==> src/rtl/pixel_write_bridge.sv <==
// Turns each rising edge of the painter's print_enable into one queued {x, y, colour}
// entry and drains the queue to the VGA adapter as single-cycle plot pulses.
// Optional coordinate clipping is enabled by defining PIXEL_BRIDGE_CLIP_EN.
//
// DRAIN machine:
//   state  | meaning
//   IDLE   | queue empty, nothing to plot
//   ACTIVE | at least one entry queued, pops whenever vga_ready is high
module pixel_write_bridge #(
   parameter int X_BITS     = 8,
   parameter int Y_BITS     = 7,
   parameter int COLOR_BITS = 3,
   parameter int DEPTH      = 8,
   parameter int SCR_W      = 160,
   parameter int SCR_H      = 120
) (
   input  logic                     Clck,
   input  logic                     Reset,
   input  logic [X_BITS-1:0]        paint_x_co,
   input  logic [Y_BITS-1:0]        paint_y_co,
   input  logic [COLOR_BITS-1:0]    color,
   input  logic                     print_enable,
   input  logic                     vga_ready,
   input  logic                     clr_overflow,
   output logic [X_BITS-1:0]        vga_x,
   output logic [Y_BITS-1:0]        vga_y,
   output logic [COLOR_BITS-1:0]    vga_colour,
   output logic                     vga_plot,
   output logic                     busy,
   output logic [$clog2(DEPTH):0]   fill,
   output logic                     overflow
);

   localparam int PTR_BITS = $clog2(DEPTH);
   localparam int E_BITS   = X_BITS + Y_BITS + COLOR_BITS;

`ifdef PIXEL_BRIDGE_CLIP_EN
   localparam bit CLIP_EN = 1'b1;
`else
   localparam bit CLIP_EN = 1'b0;
`endif

   typedef enum logic {IDLE = 1'b0, ACTIVE = 1'b1} drain_t;

   drain_t                state, state_next;
   logic                  pe_d;
   logic [PTR_BITS-1:0]   wr_ptr, rd_ptr;
   logic [PTR_BITS:0]     fill_next;
   logic [E_BITS-1:0]     mem [DEPTH];
   logic [E_BITS-1:0]     head;
   logic                  in_range, push, pop, full, accept, drop, draining;

   assign in_range = (int'(paint_x_co) < SCR_W) && (int'(paint_y_co) < SCR_H);
   assign push     = print_enable & ~pe_d & (~CLIP_EN | in_range);
   assign pop      = draining & vga_ready;
   assign full     = (fill == (PTR_BITS+1)'(DEPTH));
   // A full queue still takes a new pixel when the same cycle frees a slot.
   assign accept   = push & (~full | pop);
   assign drop     = push & full & ~pop;
   assign head     = mem[rd_ptr];

   always_ff @(posedge Clck or negedge Reset) begin
      if (!Reset) state <= IDLE;
      else        state <= state_next;
   end

   always_comb begin
      state_next = state;
      case (state)
         IDLE:    if (accept) state_next = ACTIVE;
         ACTIVE:  if (pop && (fill == (PTR_BITS+1)'(1)) && !accept) state_next = IDLE;
         default: state_next = IDLE;
      endcase
   end

   always_comb begin
      draining = (state == ACTIVE);
      busy     = (state == ACTIVE) | vga_plot;
   end

   always_comb begin
      case ({accept, pop})
         2'b10:   fill_next = fill + (PTR_BITS+1)'(1);
         2'b01:   fill_next = fill - (PTR_BITS+1)'(1);
         default: fill_next = fill;
      endcase
   end

   always_ff @(posedge Clck) begin
      if (accept) mem[wr_ptr] <= {paint_x_co, paint_y_co, color};
   end

   always_ff @(posedge Clck or negedge Reset) begin
      if (!Reset) begin
         pe_d       <= 1'b0;
         wr_ptr     <= '0;
         rd_ptr     <= '0;
         fill       <= '0;
         overflow   <= 1'b0;
         vga_plot   <= 1'b0;
         vga_x      <= '0;
         vga_y      <= '0;
         vga_colour <= '0;
      end else begin
         pe_d <= print_enable;
         fill <= fill_next;
         if (accept) wr_ptr <= wr_ptr + PTR_BITS'(1);
         if (pop) begin
            rd_ptr                     <= rd_ptr + PTR_BITS'(1);
            {vga_x, vga_y, vga_colour} <= head;
         end
         vga_plot <= pop;
         if (drop)              overflow <= 1'b1;
         else if (clr_overflow) overflow <= 1'b0;
      end
   end

endmodule
==> config.mk <==
export PLATFORM = asap7
export DESIGN_NAME = pixel_write_bridge
export DESIGN_NICKNAME = d
export VERILOG_FILES = /design/src/rtl/pixel_write_bridge.sv
export SDC_FILE = /design/constraint.sdc
export NUM_CORES = 1
export LEC_CHECK = 0
export ABC_AREA = 1
export BUFFER_PORTS_ARGS = -buffer_cell BUFx4_ASAP7_75t_R
export CAP_MARGIN = 20
export CORE_MARGIN = 1.2
export CORE_UTILIZATION = 40
export CORNER = TC
export DETAILED_ROUTE_END_ITERATION = 6
export GPL_TIMING_DRIVEN = 0
export PLACE_DENSITY = 0.69
export SLEW_MARGIN = 20
export SYNTH_ARGS = -nofsm -noshare
export SYNTH_HDL_FRONTEND = slang
export SYNTH_SLANG_ARGS = --single-unit
==> constraint.sdc <==
# times in ps, capacitances in fF
create_clock -name Clck -period 230 [get_ports Clck]
set_input_delay 11.5 -clock Clck [delete_from_list [all_inputs] [get_ports Clck]]
set_output_delay 11.5 -clock Clck [all_outputs]
set_load 2 [all_outputs]
-- Word level (Yosys, flattened, before mapping)
Memories as Yosys holds them, arrays and structs flattened. A register that Yosys moved wholly into a read port is not among the register bits.
Cells that the tools add are included.
- bits in registers: 14
- bits in writable memories: 144
- output and inout bits: 25
- memories kept: 1
- memories (memory ; depth ; width ; rd ports ; clocked after Yosys merged registers in ; write ports ; line ; source):
    mem ; 8 ; 18 ; 1 ; 1 ; 1 ; 49 ; logic [E_BITS-1:0] mem [DEPTH];
- $add $sub $neg: 4
- eq/ne operators: 4
- multiplexer cells: 7
- bitwise operators: 11
- reduce and logical (&&, ||, !) cells: 6
- operator list (cell ; number):
    $pmux W4 S2 ; 1
    $add A3 B1 Y3 const B ; 2
    $and A1 B1 Y1 ; 5
    $mux W1 ; 5
    $add A4 B1 Y4 const B ; 1
    $eq A4 B1 Y1 const B ; 1
    $eq A4 B4 Y1 const B ; 1
    $not A1 Y1 ; 4
    $reduce_bool A2 Y1 ; 2
    $sub A4 B1 Y4 const B ; 1
    $eq A2 B1 Y1 const B ; 1
    $eq A2 B2 Y1 const B ; 1
    $logic_and A1 B1 Y1 ; 2
    $logic_not A1 Y1 ; 2
    $or A1 B1 Y1 ; 2
    $pmux W1 S2 ; 1

-- Logic depth before layout (Yosys ltp)
Gate-level depths: netlist (run 1).
- depth in word-level cells: 8
- mapped depth: 8
- mapped depth without buffers: 8

-- Worst setup path before layout (run 1)
OpenSTA, ideal clock, no wires.
- path type: register to register
- start: reg fill[3]
- end: mem mem[6][10] in the netlist's numbering
- arrival time: 243.6 ps
- required time: 210.1 ps
- slack: -33.5 ps
- stages on the path, launching flop included: 9
- buffers on the path: 2
- clock period less this slack: 263.5 ps
- cell sequence: DFFASRHQNx1 INVx5 OAI21x1 OAI21x1 BUFx6f NOR2x2 BUFx12f NOR2x1 AO21x1
- word-level cells in the longest chain between the ends: 6
- RTL lines (item ; line ; source):
    start, declared ; 30 ; output logic [$clog2(DEPTH):0] fill,
    start signal, assigned ; 106 ; fill <= fill_next;
    $eq A4 B4 Y1 ; 56 ; assign full = (fill == (PTR_BITS+1)'(DEPTH));
    $not A1 Y1 ; 58 ; assign accept = push & (~full | pop);
    $or A1 B1 Y1 ; 58 ;
    $and A1 B1 Y1 ; 58 ;
    $mux W1 ; 90 ; if (accept) mem[wr_ptr] <= {paint_x_co, paint_y_co, color};
    $mux W1 (implied by the code) ; 90 ;
    end, declared ; 49 ;
No other way between the ends.

-- Worst setup path after layout (run 1)
- start: reg fill[3]
- end: mem mem[4][13] in the netlist's numbering
Same word-level chain as after synthesis.

==> impl_metrics.tcl, run 1 <==
set metrics [dict create \
    grt_max_degree 33 \
    synth_ff_type "DFFHQNx1" \
    die_h_microns 20.20 \
    grt_pass1_wl_microns 4709 \
    antennaDiodeCount 0 \
    cts.sinks 176 \
    synth_simple_gate_area_share 0.2439 \
    syn_to_final_growth_pct 24.77 \
    fin_ws_ps -36.90 \
    cp_data_arrival_time_ps 340 \
    gp_congestion 0.5913 \
    clkTransAtPathRegs_ps 18 \
    drt-initial-drc-count 182 \
    drv_cap 0 \
    slew_headroom 0.5180 \
    final_layout_size_suffix_gt1_frac 0.3348 \
    fillers 1532 \
    hold_viol_final 0 \
    synth_compound_area_frac 0.2440 \
    grt_pass1_vias 8206 \
    clock_latency_ps 88 \
    drcViolationCount 0 \
    leakage_nw 131.7 \
    hold_class "in2async" \
    ys_seq_area_frac 0.4268 \
    synth.most_common_cell "DFFHQNx1" \
    ant_nets 0 \
    dieArea_sq_um 408.2 \
    ctsLongestPathBuffers 2 \
    synth.distinct_cells 32 \
    firstDrtPassIters 4 \
    synth_xor_area_frac 0.01012 \
    cts_htree_levels 4 \
    core_sq_um 310.8 \
    rrSetupSlack_ps -37 \
    io_pins 48 \
    power.density_nw_per_um2 36600 \
    crit_type "reg2reg" \
    placement.io_buffers 47 \
    via_per_inst 7.254 \
    critPathMaxFanout 10 \
    skew_ps 7.276 \
    setup_viol 173 \
    crit_chain "INVx5 -> OAI21x1 -> OAI21x1 -> BUFx6f -> NOR2x2 -> BUFx12f -> NOR2x1 -> AO21x2" \
    critPathSlowestCell "DFFASRHQNx1" \
    fin_crit_ps 266.9 \
    dpl.hpwl_microns 2152 \
    holdWs_ps 0.4327 \
    synth_comb_area_leader "compound AO/OA/AOI/OAI gates" \
    synthAdderAreaFrac 0 \
    syn-cell-area_sq_um 126.8 \
    wl_microns 3220 \
    outcome "finished with violations" \
    placementRows 65 \
    synth_largest_area_cell "DFFHQNx1" \
    gr-total-overflow 0 \
    worstPathRequired_ps 303 \
    nNetsFinal 1184 \
    irDropWorstVdd_mv 9.102 \
    worstSetupEndpointType "flop" \
    slew_viol_final 0 \
    wl_per_cell_microns 2.469 \
    avgSynthCellArea_sq_um 0.1340 \
    synth-async-reset-ratio 0.1818 \
    initial_utilization 0.4079 \
    cts_tree "built" \
    startpoint_type "flop" \
    vias 9459 \
    cts_root_buffer "BUFx4" \
    crit_top_cell "OAI21x1" \
    grtUsageTotal 0.09377 \
    ys_ff_latch 176 \
    path_buf_inv 3 \
    synth_top_area_share 0.3311 \
    die_x_microns 20.20 \
    yosysWarnings 1 \
    syn_inst 946 \
    netlist_top_cells_area "DFFHQNx1 (33%), DFFASRHQNx1 (9.6%), AO21x1 (9.5%)" \
    violations "setup timing" \
    period_share 1.160 \
    critical-path-top-delay-family "flip-flops" \
    timing.fmax_ghz 3.747 \
    worst_pin_slew_ps 154.3 \
    numCtsBuffers 17 \
    rsz0062_at_grt "true" \
    total_power_mw 5.790 \
    slowest_delay_ps 79 \
    yosys-top-cells-count "DFFHQNx1 (144), AO21x1 (138), NAND2x1 (120)" \
]
[metrics by stage]
step | instances | setup slack [ps] | utilization | area (sq um) | TNS [ps]
final | 1304 | -36.90 | 0.5090 | 158.2 | -4939
after floorplan | 977 | -32.71 | - | 129.0 | -3888
after detailed placement | 1154 | -68.65 | 0.4428 | 137.6 | -7860
after global routing | 1304 | -41.90 | 0.5090 | 158.2 | -5940
after global placement | 1154 | -68.26 | 0.4428 | 137.6 | -7750
after CTS | 1293 | -26.91 | 0.4978 | 154.8 | -3771
[cell usage in the layout (no fill, tap or decap), types with 44 or more instances in the layout]
cell type  count
DFFHQNx1     144
AO21x1       138
NAND2x1      117
OR3x1         96
BUFx2         86
NOR2x1        52
BUFx6f        51
AO21x2        44
BUFx4         44
[kinds of logic (layout without fill, tap and decap cells)]
kind of cell | Yosys count | in the layout
buf+inv | 128 | 325
simple gates | 330 | 330
compound gates | 303 | 303
flops | 176 | 176
other cells | 1 | 32
xor+xnor | 8 | 8
[cell type report]
class	instances	area [sq um]	share of cell area
multi-input cells	641	64.91	0.4103
inverters	58	3.033	0.01917
well taps	130	3.791	0.02396
clock inverters	12	1.648	0.01041
tie cells	32	1.400	0.008847
flip-flops and latches	176	54.12	0.3421
clock buffers	20	3.718	0.02350
repair buffers	165	15.69	0.09916
plain buffers	70	9.900	0.06257
[what timing repair did]
action | 4_1_cts | 5_1_grt
gates resized for setup | 100 | 62
setup buffers | 32 | 5
endpoints found under the hold margin | 191 | 0
hold buffers | 69 | 0
setup endpoints to repair | 176 | 175
cloned | 6 | 7
pin swaps | 25 | 8
[final timing paths]
path                                     start                    to  cells past startpoint
max in group asynchronous                Reset  vga_x[3]$_DFFE_PN0P_                      4
max reg2reg                fill[3]$_DFFE_PN0P_  mem[4][13]$_DFFE_PP_                      8
min in group Clck                    vga_ready  vga_y[2]$_DFFE_PN0P_                      6
min reg2reg                mem[7][0]$_DFFE_PP_   mem[7][0]$_DFFE_PP_                      2
min                                      Reset  vga_y[0]$_DFFE_PN0P_                      4
max                        fill[3]$_DFFE_PN0P_  mem[4][13]$_DFFE_PP_                      8
[tightest hold or removal path, cell delays in order]
cell and delay (ps):
BUFx2 13, BUFx2 16, BUFx4 21, BUFx2 66
[report_power, final]
group,internal (mW),switching (mW)
clock,0.360,0.380
sequential,1.76,0.359
combinational,1.46,1.47
[flip-flops by register name, indices dropped and copies added (netlist names)]
register	flops
draining	1
fill	4
mem	144
overflow	1
pe_d	1
rd_ptr	3
vga_colour	3
vga_plot	1
vga_x	8
vga_y	7
wr_ptr	3
[metal layers]
metal / wire, microns / up-vias / share of wire / global-route usage
M7: 0 / - / 0 / 0
M6: 0 / 0 / 0 / 0
M5: 56 / 0 / 0.017 / 0.01791
M4: 347 / 56 / 0.11 / 0.02613
M3: 1571 / 583 / 0.49 / 0.1868
M2: 1244 / 5255 / 0.39 / 0.2252
M1: - / 3565 / - / -
No activity file was read; power rests on OpenSTA's default activity.
==> run 2: changes to the inputs <==
--- a/config.mk
+++ b/config.mk
@@ -14,6 +14,7 @@
 export DETAILED_ROUTE_END_ITERATION = 6
 export GPL_TIMING_DRIVEN = 0
 export PLACE_DENSITY = 0.69
+export RECOVER_POWER = 50
 export SLEW_MARGIN = 20
 export SYNTH_ARGS = -nofsm -noshare
 export SYNTH_HDL_FRONTEND = slang
==> constraint.sdc (replaced) <==
# times in ps, capacitances in fF
create_clock -name Clck -period 230 [get_ports Clck]
set_input_delay 46 -clock Clck [delete_from_list [all_inputs] [get_ports Clck]]
set_output_delay 46 -clock Clck [all_outputs]
set_load 2 [all_outputs]
==> impl_metrics.tcl, run 2 (synthesis results as in run 1) <==
set metrics [dict create \
    outcome "finished with violations" \
    violations "setup timing" \
    placementRows 65 \
    hold_viol_final 0 \
    drv_cap 0 \
    placement.io_buffers 47 \
    power.density_nw_per_um2 37290 \
    dieArea_sq_um 408.2 \
    hold_class "in2reg" \
    period_share 1.172 \
    slew_headroom 0.5189 \
    via_per_inst 7.248 \
    syn_to_final_growth_pct 25.40 \
    drt-initial-drc-count 178 \
    final_common_cell "DFFHQNx1" \
    die_x_microns 20.20 \
    cts_root_buffer "BUFx4" \
    ctsLongestPathBuffers 2 \
    fillers 1537 \
    top_register "mem" \
    slew_viol_final 0 \
    ant_nets 0 \
    grt_pass1_vias 8142 \
    layout_common_cells "DFFHQNx1 (144), AO21x1 (138), NAND2x1 (117), OR3x1 (96), BUFx3 (69)" \
    numCtsBuffers 17 \
    timing.fmax_ghz 3.710 \
    vias 9365 \
    nNetsFinal 1172 \
    worstPathRequired_ps 301 \
    skew_ps 7.656 \
    clkTransAtPathRegs_ps 19 \
    worst_pin_slew_ps 153.9 \
    wl_per_cell_microns 2.478 \
    area.sequential_sq_um 54.12 \
    final_util 0.5115 \
    io_pins 48 \
    critPathMaxFanout 10 \
    irDropWorstVdd_mv 8.774 \
    cts_htree_levels 4 \
    antennaDiodeCount 0 \
    dp.cells 1154 \
    die_h_microns 20.20 \
    fin_ws_ps -39.52 \
    crit_start "fill[1]$_DFFE_PN0P_" \
    crit_type "reg2reg" \
    setup_viol 175 \
    drcViolationCount 0 \
    largest_register_ffs 144 \
    firstDrtPassIters 4 \
    rsz0062_at_grt "true" \
    cts_tree "built" \
    leakage_nw 133.8 \
    grt_pass1_wl_microns 4699 \
    wl_microns 3202 \
    final_layout_size_suffix_gt1_frac 0.3399 \
    initial_utilization 0.4079 \
    cts.sinks 176 \
    cp_data_arrival_time_ps 341 \
    core_sq_um 310.8 \
    regToRegEndpoint "mem[5][9]$_DFFE_PP_" \
    startpoint_type "flop" \
    grtUsageTotal 0.09362 \
    multi_input_area_sq_um 65.42 \
    final_cells 1292 \
    worstReg2RegStart "fill[1]$_DFFE_PN0P_" \
    fin_crit_ps 269.5 \
    rrSetupSlack_ps -40 \
    worstRegToRegCells 8 \
    clock_latency_ps 88 \
    worstSetupEndpointType "flop" \
    gr-total-overflow 0 \
    reg_top3 "mem (144), vga_x (8), vga_y (7)" \
    worstSetupEndpoint "mem[5][9]$_DFFE_PP_" \
    dpl.hpwl_microns 2152 \
    post-place-ws_ps -68.65 \
    gp_congestion 0.5913 \
    grt_max_degree 33 \
]
run 2: cell types whose count changed in the layout (fill, tap and decap cells not counted), moves of 2 or more:
| cell | delta |
|---|---|
| BUFx6f | +6 |
| INVx4 | -2 |
| INVx1 | -7 |
| NOR2x1 | -7 |
| BUFx3 | +36 |
| BUFx4f | +12 |
| BUFx4 | -20 |
| INVx2 | +8 |
| BUFx2 | -47 |
| NOR2x2 | +7 |
run 2: how the worst min path moves through the flow:
| stage | start | end | slack [ps] | cells after the start |
|---|---|---|---|---|
| floorplan | Reset | draining$_DFF_PN0_ | 25 | 0 |
| global placement | print_enable | pe_d$_DFF_PN0_ | 59 | 1 |
| detailed placement | print_enable | pe_d$_DFF_PN0_ | 60 | 1 |
| CTS | vga_ready | overflow$_DFFE_PN0P_ | 1 | 3 |
| global route | vga_ready | overflow$_DFFE_PN0P_ | 2 | 3 |
| finish | vga_ready | overflow$_DFFE_PN0P_ | 6 | 3 |
run 2: power breakdown:
group,switching (mW),internal [mW],leakage (nW)
Combinational,1.50,1.56,88.1
Clock,0.380,0.360,6.98
Sequential,0.370,1.76,38.8
run 2: timing repair:
item | 4_1_cts | 5_1_grt
setup buffers | 49 | 19
gates cloned | 11 | 4
endpoints found under the hold margin | 106 | 0
resized for setup | 136 | 64
pin swaps | 32 | 13
endpoints found under the setup margin | 197 | 196
hold buffers | 25 | 0
run 2: layout make-up:
class                           count  share of cell area
Timing Repair Buffer              155              0.1012
Clock buffer                       20             0.02338
Multi-Input combinational cell    641              0.4114
Tie cell                           32            0.008803
Buffer                             68             0.06107
Inverter                           58             0.01953
Sequential cell                   176              0.3404
Tap cell                          130             0.02384
Clock inverter                     12             0.01036
run 2: stage by stage:
step                      area, sq um  TNS (ps)  power, mW  hold slack (ps)
after floorplan                 129.0     -3888      4.259            24.84
after global placement          137.6     -7750      4.673            59.44
after detailed placement        137.6     -7860      4.692            59.60
after CTS                       154.6     -4590      5.730            1.123
after global routing            159.0     -6596      6.099            2.126
final                           159.0     -5374      5.929            5.655
run 2: worst max-delay path, stage by stage (launching register included):
cell	delay, ps
DFFASRHQNx1	71
BUFx6f	27
NAND3x2	14
OAI21x1	14
BUFx6f	27
BUFx12f	28
BUFx12f	21
OR3x1	31
NAND2x1	12
run 2: per-layer routing:
| metal | wire (microns) | global-route usage |
|---|---|---|
| M3 | 1581 | 0.1871 |
| M7 | 0 | 0 |
| M6 | 0 | 0 |
| M2 | 1235 | 0.2261 |
| M5 | 53 | 0.01880 |
| M4 | 331 | 0.02309 |
==> run 3: changes to the inputs <==
--- a/config.mk
+++ b/config.mk
@@ -11,10 +11,13 @@
 export CORE_MARGIN = 1.2
 export CORE_UTILIZATION = 40
 export CORNER = TC
+export CTS_CLUSTER_DIAMETER = 25
 export DETAILED_ROUTE_END_ITERATION = 6
 export GPL_TIMING_DRIVEN = 0
 export PLACE_DENSITY = 0.69
 export RECOVER_POWER = 50
+export REMOVE_ABC_BUFFERS = 1
+export SETUP_SLACK_MARGIN = 20.0
 export SLEW_MARGIN = 20
 export SYNTH_ARGS = -nofsm -noshare
 export SYNTH_HDL_FRONTEND = slang
==> impl_metrics.tcl, run 3 (synthesis results as in run 1) <==
set metrics [dict create \
    outcome "finished with violations" \
    violations "setup timing" \
    placementRows 65 \
    holdWs_ps 5.473 \
    wl_per_cell_microns 2.669 \
    grt_pass1_vias 8542 \
    regToRegEndpoint "mem[0][16]$_DFFE_PP_" \
    skew_ps 9.084 \
    cp_data_arrival_time_ps 365 \
    core_sq_um 310.8 \
    power.density_nw_per_um2 37400 \
    io_pins 48 \
    drv_cap 0 \
    worstReg2RegStart "fill[2]$_DFFE_PN0P_" \
    leakage_nw 142.7 \
    grtUsageTotal 0.1005 \
    die_h_microns 20.20 \
    vias 9870 \
    final_util 0.5266 \
    cts_htree_levels 4 \
    clkTransAtPathRegs_ps 18 \
    p_comb_frac 0.521 \
    wl_microns 3483 \
    crit_type "reg2reg" \
    final_layout_size_suffix_gt1_frac 0.3540 \
    worstSetupEndpointType "flop" \
    worst_pin_slew_ps 176.4 \
    setup_viol 180 \
    min_from "color[2]" \
    worstPathRequired_ps 310 \
    post-place-ws_ps -252.3 \
    cts.sinks 176 \
    nNetsFinal 1185 \
    timing.fmax_ghz 3.512 \
    clock_latency_ps 89 \
    drcViolationCount 0 \
    hold_depth 3 \
    gr-total-overflow 0 \
    internal-power_mw 3.831 \
    die_x_microns 20.20 \
    via_per_inst 7.563 \
    critPathMaxFanout 7 \
    period_share 1.238 \
    top_register "mem" \
    rsz0062_at_grt "true" \
    ctsLongestPathBuffers 2 \
    reg_top3 "mem (144), vga_x (8), vga_y (7)" \
    p_seq_frac 0.348 \
    fillers 1374 \
    p_sw_frac 0.3744 \
    grt_max_degree 33 \
    firstDrtPassIters 4 \
    cts_root_buffer "BUFx4" \
    dieArea_sq_um 408.2 \
    fin_ws_ps -54.76 \
    placement.io_buffers 47 \
    irDropWorstVdd_mv 10.39 \
    slew_viol_final 0 \
    dpl.hpwl_microns 1646 \
    power.switching_mw 2.292 \
    total_power_mw 6.123 \
    largest_register_ffs 144 \
    cts_tree "built" \
    clkPwrFrac 0.132 \
    syn_to_final_growth_pct 29.09 \
    grt_pass1_wl_microns 5017 \
    hold_viol_final 0 \
    hold_class "in2reg" \
    final_common_cell "DFFHQNx1" \
    antennaDiodeCount 0 \
    ant_nets 0 \
    numCtsBuffers 17 \
    fin_crit_ps 284.8 \
    min_to "mem[4][2]$_DFFE_PP_" \
    initial_utilization 0.4079 \
    startpoint_type "flop" \
    gp_congestion 0.5445 \
    worstRegToRegCells 9 \
    slew_headroom 0.4489 \
    layout_common_cells "DFFHQNx1 (144), AO21x1 (138), NAND2x1 (117), OR3x1 (95), BUFx6f (72)" \
    rrSetupSlack_ps -55 \
    drt-initial-drc-count 164 \
]
## run 3: cell count changes in the layout (fill, tap and decap cells not counted), moves of 2 or more
cell / before / now
AND3x1: 3 / 0
BUFx6f: 57 / 72
AND3x4: 1 / 4
BUFx10: 16 / 21
INVx6: 6 / 0
INVx1: 35 / 31
NOR2x2: 38 / 42
BUFx4f: 23 / 18
CKINVDCx5p33: 2 / 0
BUFx12f: 15 / 20
INVx4: 2 / 7
BUFx2: 39 / 27
BUFx16f: 0 / 2
## run 3: per-stage QoR
step / instances / instance area (sq um) / TNS (ps)
after floorplan: 907 / 121.4 / -46035
after global placement: 1084 / 130.0 / -66516
after detailed placement: 1109 / 134.1 / -26500
after CTS: 1272 / 157.2 / -6569
after global routing: 1305 / 163.7 / -8610
final: 1305 / 163.7 / -7701
## run 3: final cells by class
| type | count | area, sq um | share of cell area |
|---|---|---|---|
| multi-input combinational | 646 | 66.57 | 0.4067 |
| sequential | 176 | 54.12 | 0.3306 |
| timing repair buffer | 227 | 28.59 | 0.1747 |
| clock buffer | 27 | 5.074 | 0.03100 |
| tap | 130 | 3.791 | 0.02316 |
| inverter | 58 | 3.397 | 0.02075 |
| tie | 32 | 1.400 | 0.008551 |
| clock inverter | 5 | 0.4228 | 0.002583 |
| timing repair inverter | 4 | 0.3208 | 0.001960 |
## run 3: power groups by stage
stage               Sequential [mW]  Clock [mW]  Combinational [mW]
floorplan                      2.13           0                1.98
global placement               2.18           0                2.25
detailed placement             2.16           0                2.48
CTS                            2.09       0.802                2.96
global route                   2.15       0.829                3.30
finish                         2.13       0.807                3.19
## run 3: worst max-delay path by stage
stage	start	endpoint	slack [ps]
floorplan	rd_ptr[0]$_DFFE_PN0P_	vga_colour[0]$_DFFE_PN0P_	-378
global placement	rd_ptr[0]$_DFFE_PN0P_	vga_x[3]$_DFFE_PN0P_	-587
detailed placement	rd_ptr[1]$_DFFE_PN0P_	vga_x[3]$_DFFE_PN0P_	-252
CTS	fill[0]$_DFFE_PN0P_	mem[0][16]$_DFFE_PP_	-46
global route	fill[3]$_DFFE_PN0P_	mem[0][4]$_DFFE_PP_	-59
finish	fill[2]$_DFFE_PN0P_	mem[0][16]$_DFFE_PP_	-55
## run 3: routing by layer
layer  track usage  wire (microns)  share of wire  vias to the layer above
M7               0               0              0                        -
M4         0.02860             482           0.14                       58
M3          0.1982            1674           0.48                      742
M2          0.2460            1262           0.36                     5498
M6               0               0              0                        0
M5         0.01623              64          0.018                        0
M1               -               -              -                     3572
## run 3: worst max-delay path: stages (launching register included)
cell	delay, ps
DFFASRHQNx1	73
NAND3x2	29
OAI21x1	19
BUFx6f	24
BUFx12f	19
BUFx12f	20
NOR2x2	20
BUFx6f	28
NOR2x1	12
AO21x2	26
## run 3: timing repair
action,CTS,global route
pin swaps,50,68
gates resized for setup,131,99
hold endpoints to repair,106,1
setup endpoints to repair,199,198
setup buffers,86,30
hold buffers,23,1
cloned,22,2
